**config.mk**
```make
export PLATFORM = ihp-sg13g2
export DESIGN_NAME = shift_sequencer
export DESIGN_NICKNAME = d
export VERILOG_FILES = /design/src/rtl/shift_sequencer_pkg.sv /design/src/rtl/n_bit_shifter.sv /design/src/rtl/shift_sequencer.sv
export SDC_FILE = /design/constraint.sdc
export NUM_CORES = 1
export LEC_CHECK = 0
export BUFFER_PORTS_ARGS = -buffer_cell sg13g2_buf_2
export CORE_AREA = 35 35 98 101
export CTS_BUF_LIST = sg13g2_buf_8
export DETAILED_ROUTE_END_ITERATION = 10
export DIE_AREA = 0 0 133 136
export PLACE_DENSITY = 0.66
export SLEW_MARGIN = 20
export SYNTH_ARGS = -nofsm -noshare
export SYNTH_HDL_FRONTEND = slang
export SYNTH_SLANG_ARGS = --single-unit
```
**constraint.sdc**
```tcl
create_clock -name clk -period 1.5 [get_ports clk]
set_clock_uncertainty 0.05 [all_clocks]
set_input_delay 0.3 -clock clk [delete_from_list [all_inputs] [get_ports clk]]
set_output_delay 0.3 -clock clk [all_outputs]
set_load 0.005 [all_outputs]
```
**src/rtl/shift_sequencer_pkg.sv**
```systemverilog
// Shared definitions for the multi-position shift sequencer.
// Holds the FSM state encoding, the shift-direction encoding shared with
// n_bit_shifter, and the datapath width the sequencer is built for.
package shift_sequencer_pkg;

    typedef enum logic [1:0] {
        ST_IDLE  = 2'd0,
        ST_SHIFT = 2'd1,
        ST_DONE  = 2'd2
    } seq_state_t;

    localparam logic DIR_LEFT  = 1'b0;
    localparam logic DIR_RIGHT = 1'b1;

    localparam int SEQ_WIDTH = 8;

endpackage : shift_sequencer_pkg

```
**src/rtl/n_bit_shifter.sv**
```systemverilog
// One-position logical shifter, purely combinational.
// Ports:
//   d       input  N  operand
//   control input  1  0 = shift left, 1 = shift right
//   q       output N  d shifted by one position, zero-filled
module n_bit_shifter #(
    parameter int N = 8
) (
    input  logic [N-1:0] d,
    input  logic         control,
    output logic [N-1:0] q
);

    always_comb begin
        if (control) q = {1'b0, d[N-1:1]};
        else         q = {d[N-2:0], 1'b0};
    end

endmodule : n_bit_shifter

```
**src/rtl/shift_sequencer.sv**
```systemverilog
// Multi-position shift controller. Drives n_bit_shifter once per clock to
// perform a logical shift of 0..WIDTH positions left or right.
// Ports:
//   clk     input  1      rising-edge clock
//   reset   input  1      synchronous, active-high reset
//   start   input  1      request; accepted only while ready=1
//   dir     input  1      0 = left, 1 = right
//   amount  input  AMT_W  positions to shift, clamped to WIDTH
//   data_in input  WIDTH  operand, captured on accept
//   ready   output 1      high in IDLE and DONE
//   busy    output 1      high in SHIFT
//   done    output 1      one-cycle pulse in DONE
//   result  output WIDTH  shifted value, valid at done and held afterwards
//
// Handshake: a request is taken on any rising edge where ready=1 and
// start=1; dir, amount and data_in are sampled only on that edge. While
// busy=1 all request inputs are ignored. done pulses for exactly one cycle
// once the shift completes, and that DONE cycle is itself ready, so a start
// held high through it begins the next operation back-to-back.
module shift_sequencer
    import shift_sequencer_pkg::*;
#(
    parameter int WIDTH = SEQ_WIDTH,
    parameter int AMT_W = 4
) (
    input  logic             clk,
    input  logic             reset,
    input  logic             start,
    input  logic             dir,
    input  logic [AMT_W-1:0] amount,
    input  logic [WIDTH-1:0] data_in,
    output logic             ready,
    output logic             busy,
    output logic             done,
    output logic [WIDTH-1:0] result
);

    // Count must hold WIDTH itself, not just WIDTH-1.
    localparam int CNT_W = $clog2(WIDTH + 1);

    seq_state_t       state;
    logic [CNT_W-1:0] count;
    logic             dir_q;
    logic [CNT_W-1:0] clamped;
    logic [WIDTH-1:0] shifted;

    always_comb begin
        if (int'(amount) > WIDTH) clamped = CNT_W'(WIDTH);
        else                      clamped = CNT_W'(amount);
    end

    n_bit_shifter #(
        .N(WIDTH)
    ) u_shifter (
        .d      (result),
        .control(dir_q),
        .q      (shifted)
    );

    // Status outputs are registered alongside the state so each one is a
    // direct flop of the state it describes.
    always_ff @(posedge clk) begin
        if (reset) begin
            state  <= ST_IDLE;
            result <= '0;
            count  <= '0;
            dir_q  <= DIR_LEFT;
            ready  <= 1'b1;
            busy   <= 1'b0;
            done   <= 1'b0;
        end else begin
            case (state)
                ST_IDLE, ST_DONE: begin
                    if (start) begin
                        result <= data_in;
                        dir_q  <= dir;
                        count  <= clamped;
                        if (clamped != '0) begin
                            state <= ST_SHIFT;
                            ready <= 1'b0;
                            busy  <= 1'b1;
                            done  <= 1'b0;
                        end else begin
                            // Zero-length shift completes straight away.
                            state <= ST_DONE;
                            ready <= 1'b1;
                            busy  <= 1'b0;
                            done  <= 1'b1;
                        end
                    end else begin
                        state <= ST_IDLE;
                        ready <= 1'b1;
                        busy  <= 1'b0;
                        done  <= 1'b0;
                    end
                end
                ST_SHIFT: begin
                    result <= shifted;
                    count  <= count - 1'b1;
                    if (count == CNT_W'(1)) begin
                        state <= ST_DONE;
                        ready <= 1'b1;
                        busy  <= 1'b0;
                        done  <= 1'b1;
                    end
                end
                default: begin
                    state <= ST_IDLE;
                    ready <= 1'b1;
                    busy  <= 1'b0;
                    done  <= 1'b0;
                end
            endcase
        end
    end

endmodule : shift_sequencer

```
==> results_dict.tcl, run 1 <==
set metrics [dict create \
    status "complete, no violations" \
    report.final.slew_viol_count 0 \
    grt_pass1_vias 795 \
    first_iter_violations 29 \
    ys_ff_latch 16 \
    viasPerCell 5.30 \
    clock_tree.buffer_depth 2 \
    rows 16 \
    cts-resized-gates 0 \
    critPathBufInv 2 \
    criticalPathCategory "in -> reg" \
    dieArea_sq_um 18100 \
    grt_start_max_net_pins 9 \
    routedWlPerCell_microns 25.4 \
    initial_core_util_pct 44.6 \
    synthCells 98 \
    yosys-top-cells-area "dfrbpq_1 46%, mux2_1 13%, nor2_1 6.4%, nor3_2 5.8%, a21oi_1 4.8%" \
    tightest_slew_ps 213 \
    start_kind "input port" \
    tritoncts "done" \
    vias 768 \
    grt_pass1_wl_microns 5420 \
    worst_ir_drop_vdd_mv 2.98 \
    grt.overflow.total 0 \
    port_buffers 26 \
    crit_chain "buf_2 > nor2b_2 > buf_1 > mux2_1 > nor2_1 > nor3_2" \
    die_h_microns 136 \
    nets 163 \
    clkLatencyLatePin_ps 140 \
    place.gp.congestion 0.494 \
    setup_tns_ps 0 \
    track_usage_pct 2.87 \
    core_sq_um 3800 \
    ys_warn_count 1 \
    cp_max_fo 8 \
    wl_microns 3680 \
    cpMaxStageDelayCell "buf_1" \
    required_ps 1470 \
    slowest_delay_ps 220 \
    cts_buffers 5 \
    drive_above_1_share_pct 29.0 \
    drv_fanout 0 \
    power_leakage_nw 115 \
    power_density_nw_per_um2 565 \
    first_pass_iters 4 \
    syn_area_sq_um 1700 \
    antennaDiodeCount 0 \
    setup_viol 0 \
    cts_hold_buf 0 \
    die_w_microns 133 \
    end_kind "register" \
    pin_count 27 \
    areaGrowthSynthToFinish_pct 25.7 \
    ant_nets 0 \
    postLayoutCoreUtil_pct 56.1 \
    cp.arrival_ps 1070 \
    clk_pin_slew_worst_paths_ps 20 \
    yosys.area.top_type_share_pct 46.2 \
    drc 0 \
    hold_viol 0 \
    layout_commonest_cell "buf_2" \
    antenna_found_initial 0 \
    p_total_w 0.00121 \
    cap_viol_max_count 0 \
    slew_headroom_pct 91.5 \
    postCtsSetupBuffers 0 \
    fmax_mhz 906 \
    final_cell_mix "26 x buf_2, 16 x dfrbpq_1, 16 x tiehi" \
    synth-seq-area-share_pct 46.2 \
    rsz0062_at_grt "false" \
    root_buffer "buf_8" \
    tap_cells 0 \
    syn_area_per_cell_sq_um 17.3 \
    htree_levels 2 \
    hold_path.class "in -> reg" \
    ys_types 24 \
    numClockSinks 16 \
    yosys.area.top_type "dfrbpq_1" \
    min_period_ps 1100 \
    fin_crit_sh_pct 73.6 \
    fin_area_sq_um 2130 \
    crit_family "buffers and inverters" \
    hpwl_microns 3020 \
    dpl_cell_area_sq_um 2010 \
    nFillCells 223 \
]
==> synthesized netlist by cell type (all sizes together) <==
cell     n
a21o     1
a21oi    9
a22oi    4
and2     1
buf      4
dfrbpq  16
inv      4
mux2    12
nand2    2
nand2b   5
nand3    1
nand3b   1
nor2    16
nor2b    2
nor3    12
nor4     1
o21ai    4
or2      2
tiehi    1
==> worst reg2reg max path: cells and delay by family (launching register included) <==
family	cells	stage delay [ps]
DFF	1	210
buffers and inverters	1	220
muxes	1	220
and+or+nand+nor	3	230
==> sequential cells by signal, indices dropped and copies added (netlist names) <==
name    count
result      8
dir_q       1
done        1
busy        1
ready       1
count       4
==> per-stage QoR <==
stage | hold slack, ps | setup slack, ps | std cells
detailed placement | 276 | 259 | 140
global placement | 276 | 318 | 140
finish | 275 | 396 | 145
floorplan | 247 | 558 | 113
global route | 277 | 373 | 145
CTS | 270 | 407 | 145
==> logic make-up (layout without fill, tap and decap cells) <==
family | count (synthesis) | in the layout | synth area share (%)
AOI/OAI and AO/OA | 18 | 18 | 10.3
other | 1 | 16 | 0.428
muxes | 12 | 12 | 12.8
DFF | 16 | 16 | 46.2
buffers and inverters | 8 | 40 | 5.03
and+or+nand+nor | 43 | 43 | 25.2
==> where the power goes <==
| part | internal, W | total (W) | switching (W) |
|---|---|---|---|
| Sequential | 0.000634 | 0.000660 | 0.0000266 |
| Combinational | 0.0000950 | 0.000184 | 0.0000887 |
| Clock | 0.000245 | 0.000361 | 0.000117 |
==> area by class of cell <==
cell class,count,area (sq um),area share [%]
clock buffer,5,118,5.53
inverter,4,21.8,1.02
multi-input combinational,73,820,38.5
sequential,16,784,36.8
tie,16,116,5.45
timing repair buffer,31,272,12.8
==> final timing paths <==
kind	start	to	slack, ps	cells after the start
min reg2reg	count[1]	count[1]	280	2
min	reset	result[6]	270	2
max	start	result[3]	400	6
max reg2reg	busy	result[3]	450	5
==> routing by layer <==
layer | wire length (microns) | track usage [%] | up-vias | share of wire, %
Metal1 | - | - | 430 | -
Metal2 | 2090 | 7.23 | 330 | 57
Metal3 | 1560 | 4.55 | 8 | 43
Metal4 | 24 | 0 | 0 | 0.65
Metal5 | 0 | 0 | - | 0
No activity file was read; power rests on OpenSTA's default activity.
==> inputs of run 2 (changes only) <==
==> constraint.sdc (replaced) <==
create_clock -name clk -period 1.1 [get_ports clk]
set_clock_uncertainty 0.05 [all_clocks]
set_input_delay 0.22 -clock clk [delete_from_list [all_inputs] [get_ports clk]]
set_output_delay 0.22 -clock clk [all_outputs]
set_load 0.005 [all_outputs]
==> run 2 against run 1 <==
Die area unchanged. Clock power grew 35%. Via count shrank 0.78%. Sequential share of layout area fell by 0.31 points. Routed wire length decreased by 1.6%. Critical path type is now reg -> reg.
==> results_dict.tcl, run 2 (synthesized netlist as in run 1, its figures left out) <==
set metrics [dict create \
    status "complete, no violations" \
    grt.overflow.total 0 \
    worst_ir_drop_vdd_mv 2.61 \
    antenna_found_initial 0 \
    cp_max_fo 8 \
    first_iter_violations 25 \
    report.final.slew_viol_count 0 \
    cap_viol_max_count 0 \
    rsz0062_at_grt "false" \
    power_leakage_nw 114 \
    regMostFlops "result" \
    dieArea_sq_um 18100 \
    port_buffers 26 \
    cp.arrival_ps 880 \
    antennaDiodeCount 0 \
    layout_commonest_cell "buf_2" \
    numClockSinks 16 \
    wl_metal3_microns 1580 \
    wirelength_metal2_microns 2040 \
    grt_pass1_vias 805 \
    setup_viol 0 \
    postCtsSetupBuffers 0 \
    fin_crit_sh_pct 84.6 \
    areaGrowthSynthToFinish_pct 26.7 \
    viasPerCell 5.26 \
    hpwl_microns 2990 \
    hold_viol 0 \
    min_period_ps 931 \
    vias 762 \
    dr_wl_metal4_microns 5 \
    clock_tree.buffer_depth 2 \
    criticalPathCategory "reg -> reg" \
    dpl_cell_area_sq_um 2030 \
    cts-resized-gates 0 \
    tightest_slew_ps 161 \
    drv_fanout 0 \
    drc 0 \
    slowest_delay_ps 220 \
    routedWlPerCell_microns 25.0 \
    start_kind "register" \
    required_ps 1050 \
    setup_tns_ps 0 \
    largest_reg_flops 8 \
    tritoncts "done" \
    htree_levels 2 \
    clk_pin_slew_worst_paths_ps 20 \
    wl_microns 3620 \
    ant_nets 0 \
    fin_cells 145 \
    place.gp.congestion 0.493 \
    power_density_nw_per_um2 765 \
    die_w_microns 133 \
    drive_above_1_share_pct 30.3 \
    fmax_mhz 1070 \
    core_sq_um 3800 \
    dp.cells 140 \
    tap_cells 0 \
    grt_pass1_wl_microns 5320 \
    pin_count 27 \
    rows 16 \
    crit_chain "nor2b_2 > buf_2 > nor3_1 > nor4_1" \
    cpMaxStageDelayCell "dfrbpq_1" \
    die_h_microns 136 \
    hold_path.class "in -> reg" \
    first_pass_iters 4 \
    initial_core_util_pct 44.6 \
    grt_start_max_net_pins 9 \
    track_usage_pct 2.83 \
    slew_headroom_pct 93.6 \
    fin_area_sq_um 2150 \
    nets 163 \
    cts_hold_buf 0 \
    root_buffer "buf_8" \
    end_kind "register" \
    final_cell_mix "27 x buf_2, 16 x dfrbpq_1, 16 x tiehi" \
    reg.largest.list "result: 8 flops, count: 4 flops" \
    clkLatencyLatePin_ps 140 \
    cts_buffers 5 \
]
==> run 2: cell types whose count changed in the layout (fill, tap and decap cells not counted) <==
cell / delta
buf_1: -2
buf_8: +1
buf_2: +1
==> run 2: layer usage <==
layer / share of wire, % / up-vias / track usage [%]
Metal1: - / 434 / -
Metal2: 56 / 324 / 6.82
Metal3: 44 / 4 / 4.75
Metal4: 0.14 / 0 / 0
Metal5: 0 / - / 0
==> run 2: power breakdown <==
part / switching (W) / internal, W
clock: 0.000156 / 0.000333
combinational: 0.000118 / 0.000135
sequential: 0.0000380 / 0.000864
total: 0.000312 / 0.00133
==> run 2: final timing paths <==
kind              startpoint   endpoint  slack (ps)  cells past startpoint
setup / recovery        busy  result[0]         170                      4
hold / removal           dir      dir_q         210                      3
setup reg to reg        busy  result[0]         170                      4
hold reg to reg     count[1]   count[1]         280                      2
==> run 2: critical path, delay by kind of cell (launching register included) <==
| family | cells | cell delay (ps) |
|---|---|---|
| AND/OR/NAND/NOR | 3 | 350 |
| flip-flops | 1 | 220 |
| buffers and inverters | 1 | 160 |
==> run 2: final cells by class <==
type / count / area [sq um]
fillers: 223 / 1650
multi-input cells: 73 / 820
clock buffers: 5 / 118
repair buffers: 31 / 290
tie cells: 16 / 116
inverters: 4 / 21.8
flip-flops and latches: 16 / 784
==> run 2: metrics by stage <==
stage	hold slack [ps]	worst slack, ps	utilization, %	total power (W)
after CTS	206	149	56.5	0.00166
after global placement	273	121	53.4	0.00116
final	209	169	56.5	0.00164
after global routing	216	73.4	56.5	0.00171
after detailed placement	277	105	53.4	0.00117
after floorplan	226	238	-	0.00108
==> inputs of run 3 (changes only) <==
==> constraint.sdc (replaced) <==
create_clock -name clk -period 0.87 [get_ports clk]
set_clock_uncertainty 0.05 [all_clocks]
set_input_delay 0.174 -clock clk [delete_from_list [all_inputs] [get_ports clk]]
set_output_delay 0.174 -clock clk [all_outputs]
set_load 0.005 [all_outputs]
==> run 3 against run 2 <==
The run now ends with negative setup slack unresolved. Total power increased by 32%. Global-route usage increased by 0.13 points. Clock-buffer cell count unchanged. Non-clock buffer count increased by 20. Critical path depth increased by 1. Critical path type unchanged.
==> results_dict.tcl, run 3 (synthesized netlist as in run 1, its figures left out) <==
set metrics [dict create \
    die_h_microns 136 \
    crit_chain "nor2b_2 > buf_1 > nor2_2 > a22oi_1 > a21oi_1" \
    clock_tree.buffer_depth 2 \
    hpwl_microns 3070 \
    grt_pass1_wl_microns 5750 \
    report.final.slew_viol_count 0 \
    hold_viol 0 \
    criticalPathCategory "reg -> reg" \
    nets 183 \
    tritoncts "done" \
    dieArea_sq_um 18100 \
    rsz0062_at_grt "true" \
    postLayoutCoreUtil_pct 63.5 \
    root_buffer "buf_8" \
    grt.overflow.total 0 \
    pin_count 27 \
    viasPerCell 5.16 \
    numClockSinks 16 \
    rows 16 \
    r2r_slack_ps -20 \
    power_leakage_nw 102 \
    tightest_slew_ps 171 \
    clk_pin_slew_worst_paths_ps 20 \
    start_kind "register" \
    critPathBufInv 1 \
    setup_tns_ps -56.9 \
    fin_cells 165 \
    drv_fanout 0 \
    dp.cells 152 \
    multi_input_area_sq_um 865 \
    grt_start_max_net_pins 9 \
    fin_crit_sh_pct 102 \
    clkLatencyLatePin_ps 140 \
    crit_family "simple AND/OR/NAND/NOR gates" \
    port_buffers 26 \
    slew_headroom_pct 93.2 \
    worst_r2r_path_depth 5 \
    seqCellArea_sq_um 786 \
    hold_path.class "in -> reg" \
    htree_levels 2 \
    layout_setup_ws_ps -21.3 \
    largest_reg_flops 8 \
    initial_core_util_pct 44.6 \
    antenna_found_initial 0 \
    drive_above_1_share_pct 37.6 \
    wl_microns 3900 \
    fmax_mhz 1120 \
    cap_viol_max_count 0 \
    first_pass_iters 4 \
    drc 0 \
    reg.largest.list "result: 8 flops, count: 4 flops" \
    hold_start "dir" \
    hold_path_end "dir_q" \
    regMostFlops "result" \
    vias 852 \
    timing.rr.end "count[3]" \
    cts_buffers 5 \
    cp_max_fo 7 \
    core_sq_um 3800 \
    hold_ws_ps 167 \
    die_w_microns 133 \
    tap_cells 0 \
    ant_nets 0 \
    min_period_ps 891 \
    worst_ir_drop_vdd_mv 6.64 \
    r2r_start "busy" \
    status "finished, violations left" \
    track_usage_pct 2.97 \
    holdPathStages 3 \
    layout_commonest_cell "buf_2" \
    grt_pass1_vias 866 \
    cp.arrival_ps 860 \
    areaGrowthSynthToFinish_pct 42.2 \
    antennaDiodeCount 0 \
    slowest_delay_ps 200 \
    required_ps 840 \
    end_kind "register" \
    first_iter_violations 31 \
    cp.depth 5 \
    nFillCells 211 \
    final_cell_mix "29 x buf_2, 17 x buf_1, 16 x tiehi" \
    place.gp.congestion 0.492 \
    cpMaxStageDelayCell "dfrbpq_2" \
    setup_viol 7 \
    routedWlPerCell_microns 23.6 \
    power_density_nw_per_um2 901 \
    violations "negative setup slack" \
]
[run 3: changes by cell type in the layout (fill, tap and decap cells not counted), moves of 2 or more]
cell    previous run  this run
buf_1              3        17
buf_2             27        29
buf_8              6        10
nor2_1            15         8
nor2_2             1         8
nor3_1             6         4
nor3_2             6         8
[run 3: worst max-delay path by stage]
stage	startpoint	endpoint	slack, ps
CTS	busy	result[2]	-10
finish	busy	count[3]	-20
floorplan	start	result[4]	50
detailed placement	start	result[2]	-30
global route	busy	count[3]	-80
global placement	start	result[1]	-7
[run 3: worst min-delay path, cell delays in order]
cell,delay (ps)
buf_2,60
nand2_1,30
a21oi_1,50
[run 3: per-layer routing]
metal / GRT usage (%) / routed length (microns)
Metal5: 0 / 0
Metal4: 0 / 34
Metal3: 4.59 / 1600
Metal2: 7.63 / 2270
[run 3: metrics by stage]
stage | area (sq um) | setup WS (ps) | total power, W
finish | 2410 | -21.3 | 0.00217
global route | 2410 | -77.2 | 0.00226
CTS | 2320 | -12.1 | 0.00216
detailed placement | 2180 | -34.5 | 0.00152
global placement | 2180 | -7.43 | 0.00151
floorplan | 1810 | 54.4 | 0.00136
[run 3: power by group]
group          internal [W]  switching (W)  total, W
clock              0.000422       0.000197  0.000618
sequential          0.00109      0.0000435   0.00114
combinational      0.000231       0.000188  0.000418
[run 3: layout make-up]
type	instances	share of cell area, %
clock buffers	5	4.89
repair buffers	51	20.9
flip-flops and latches	16	32.6
tie cells	16	4.81
inverters	4	0.977
multi-input cells	73	35.9
[run 3: what timing repair did]
item / 4_1_cts / 5_1_grt
setup buffers: 0 / 8
resized for setup: 6 / 8
pin swaps: 0 / 5
endpoints found under the setup margin: 10 / 14
hold buffers: 0 / 0
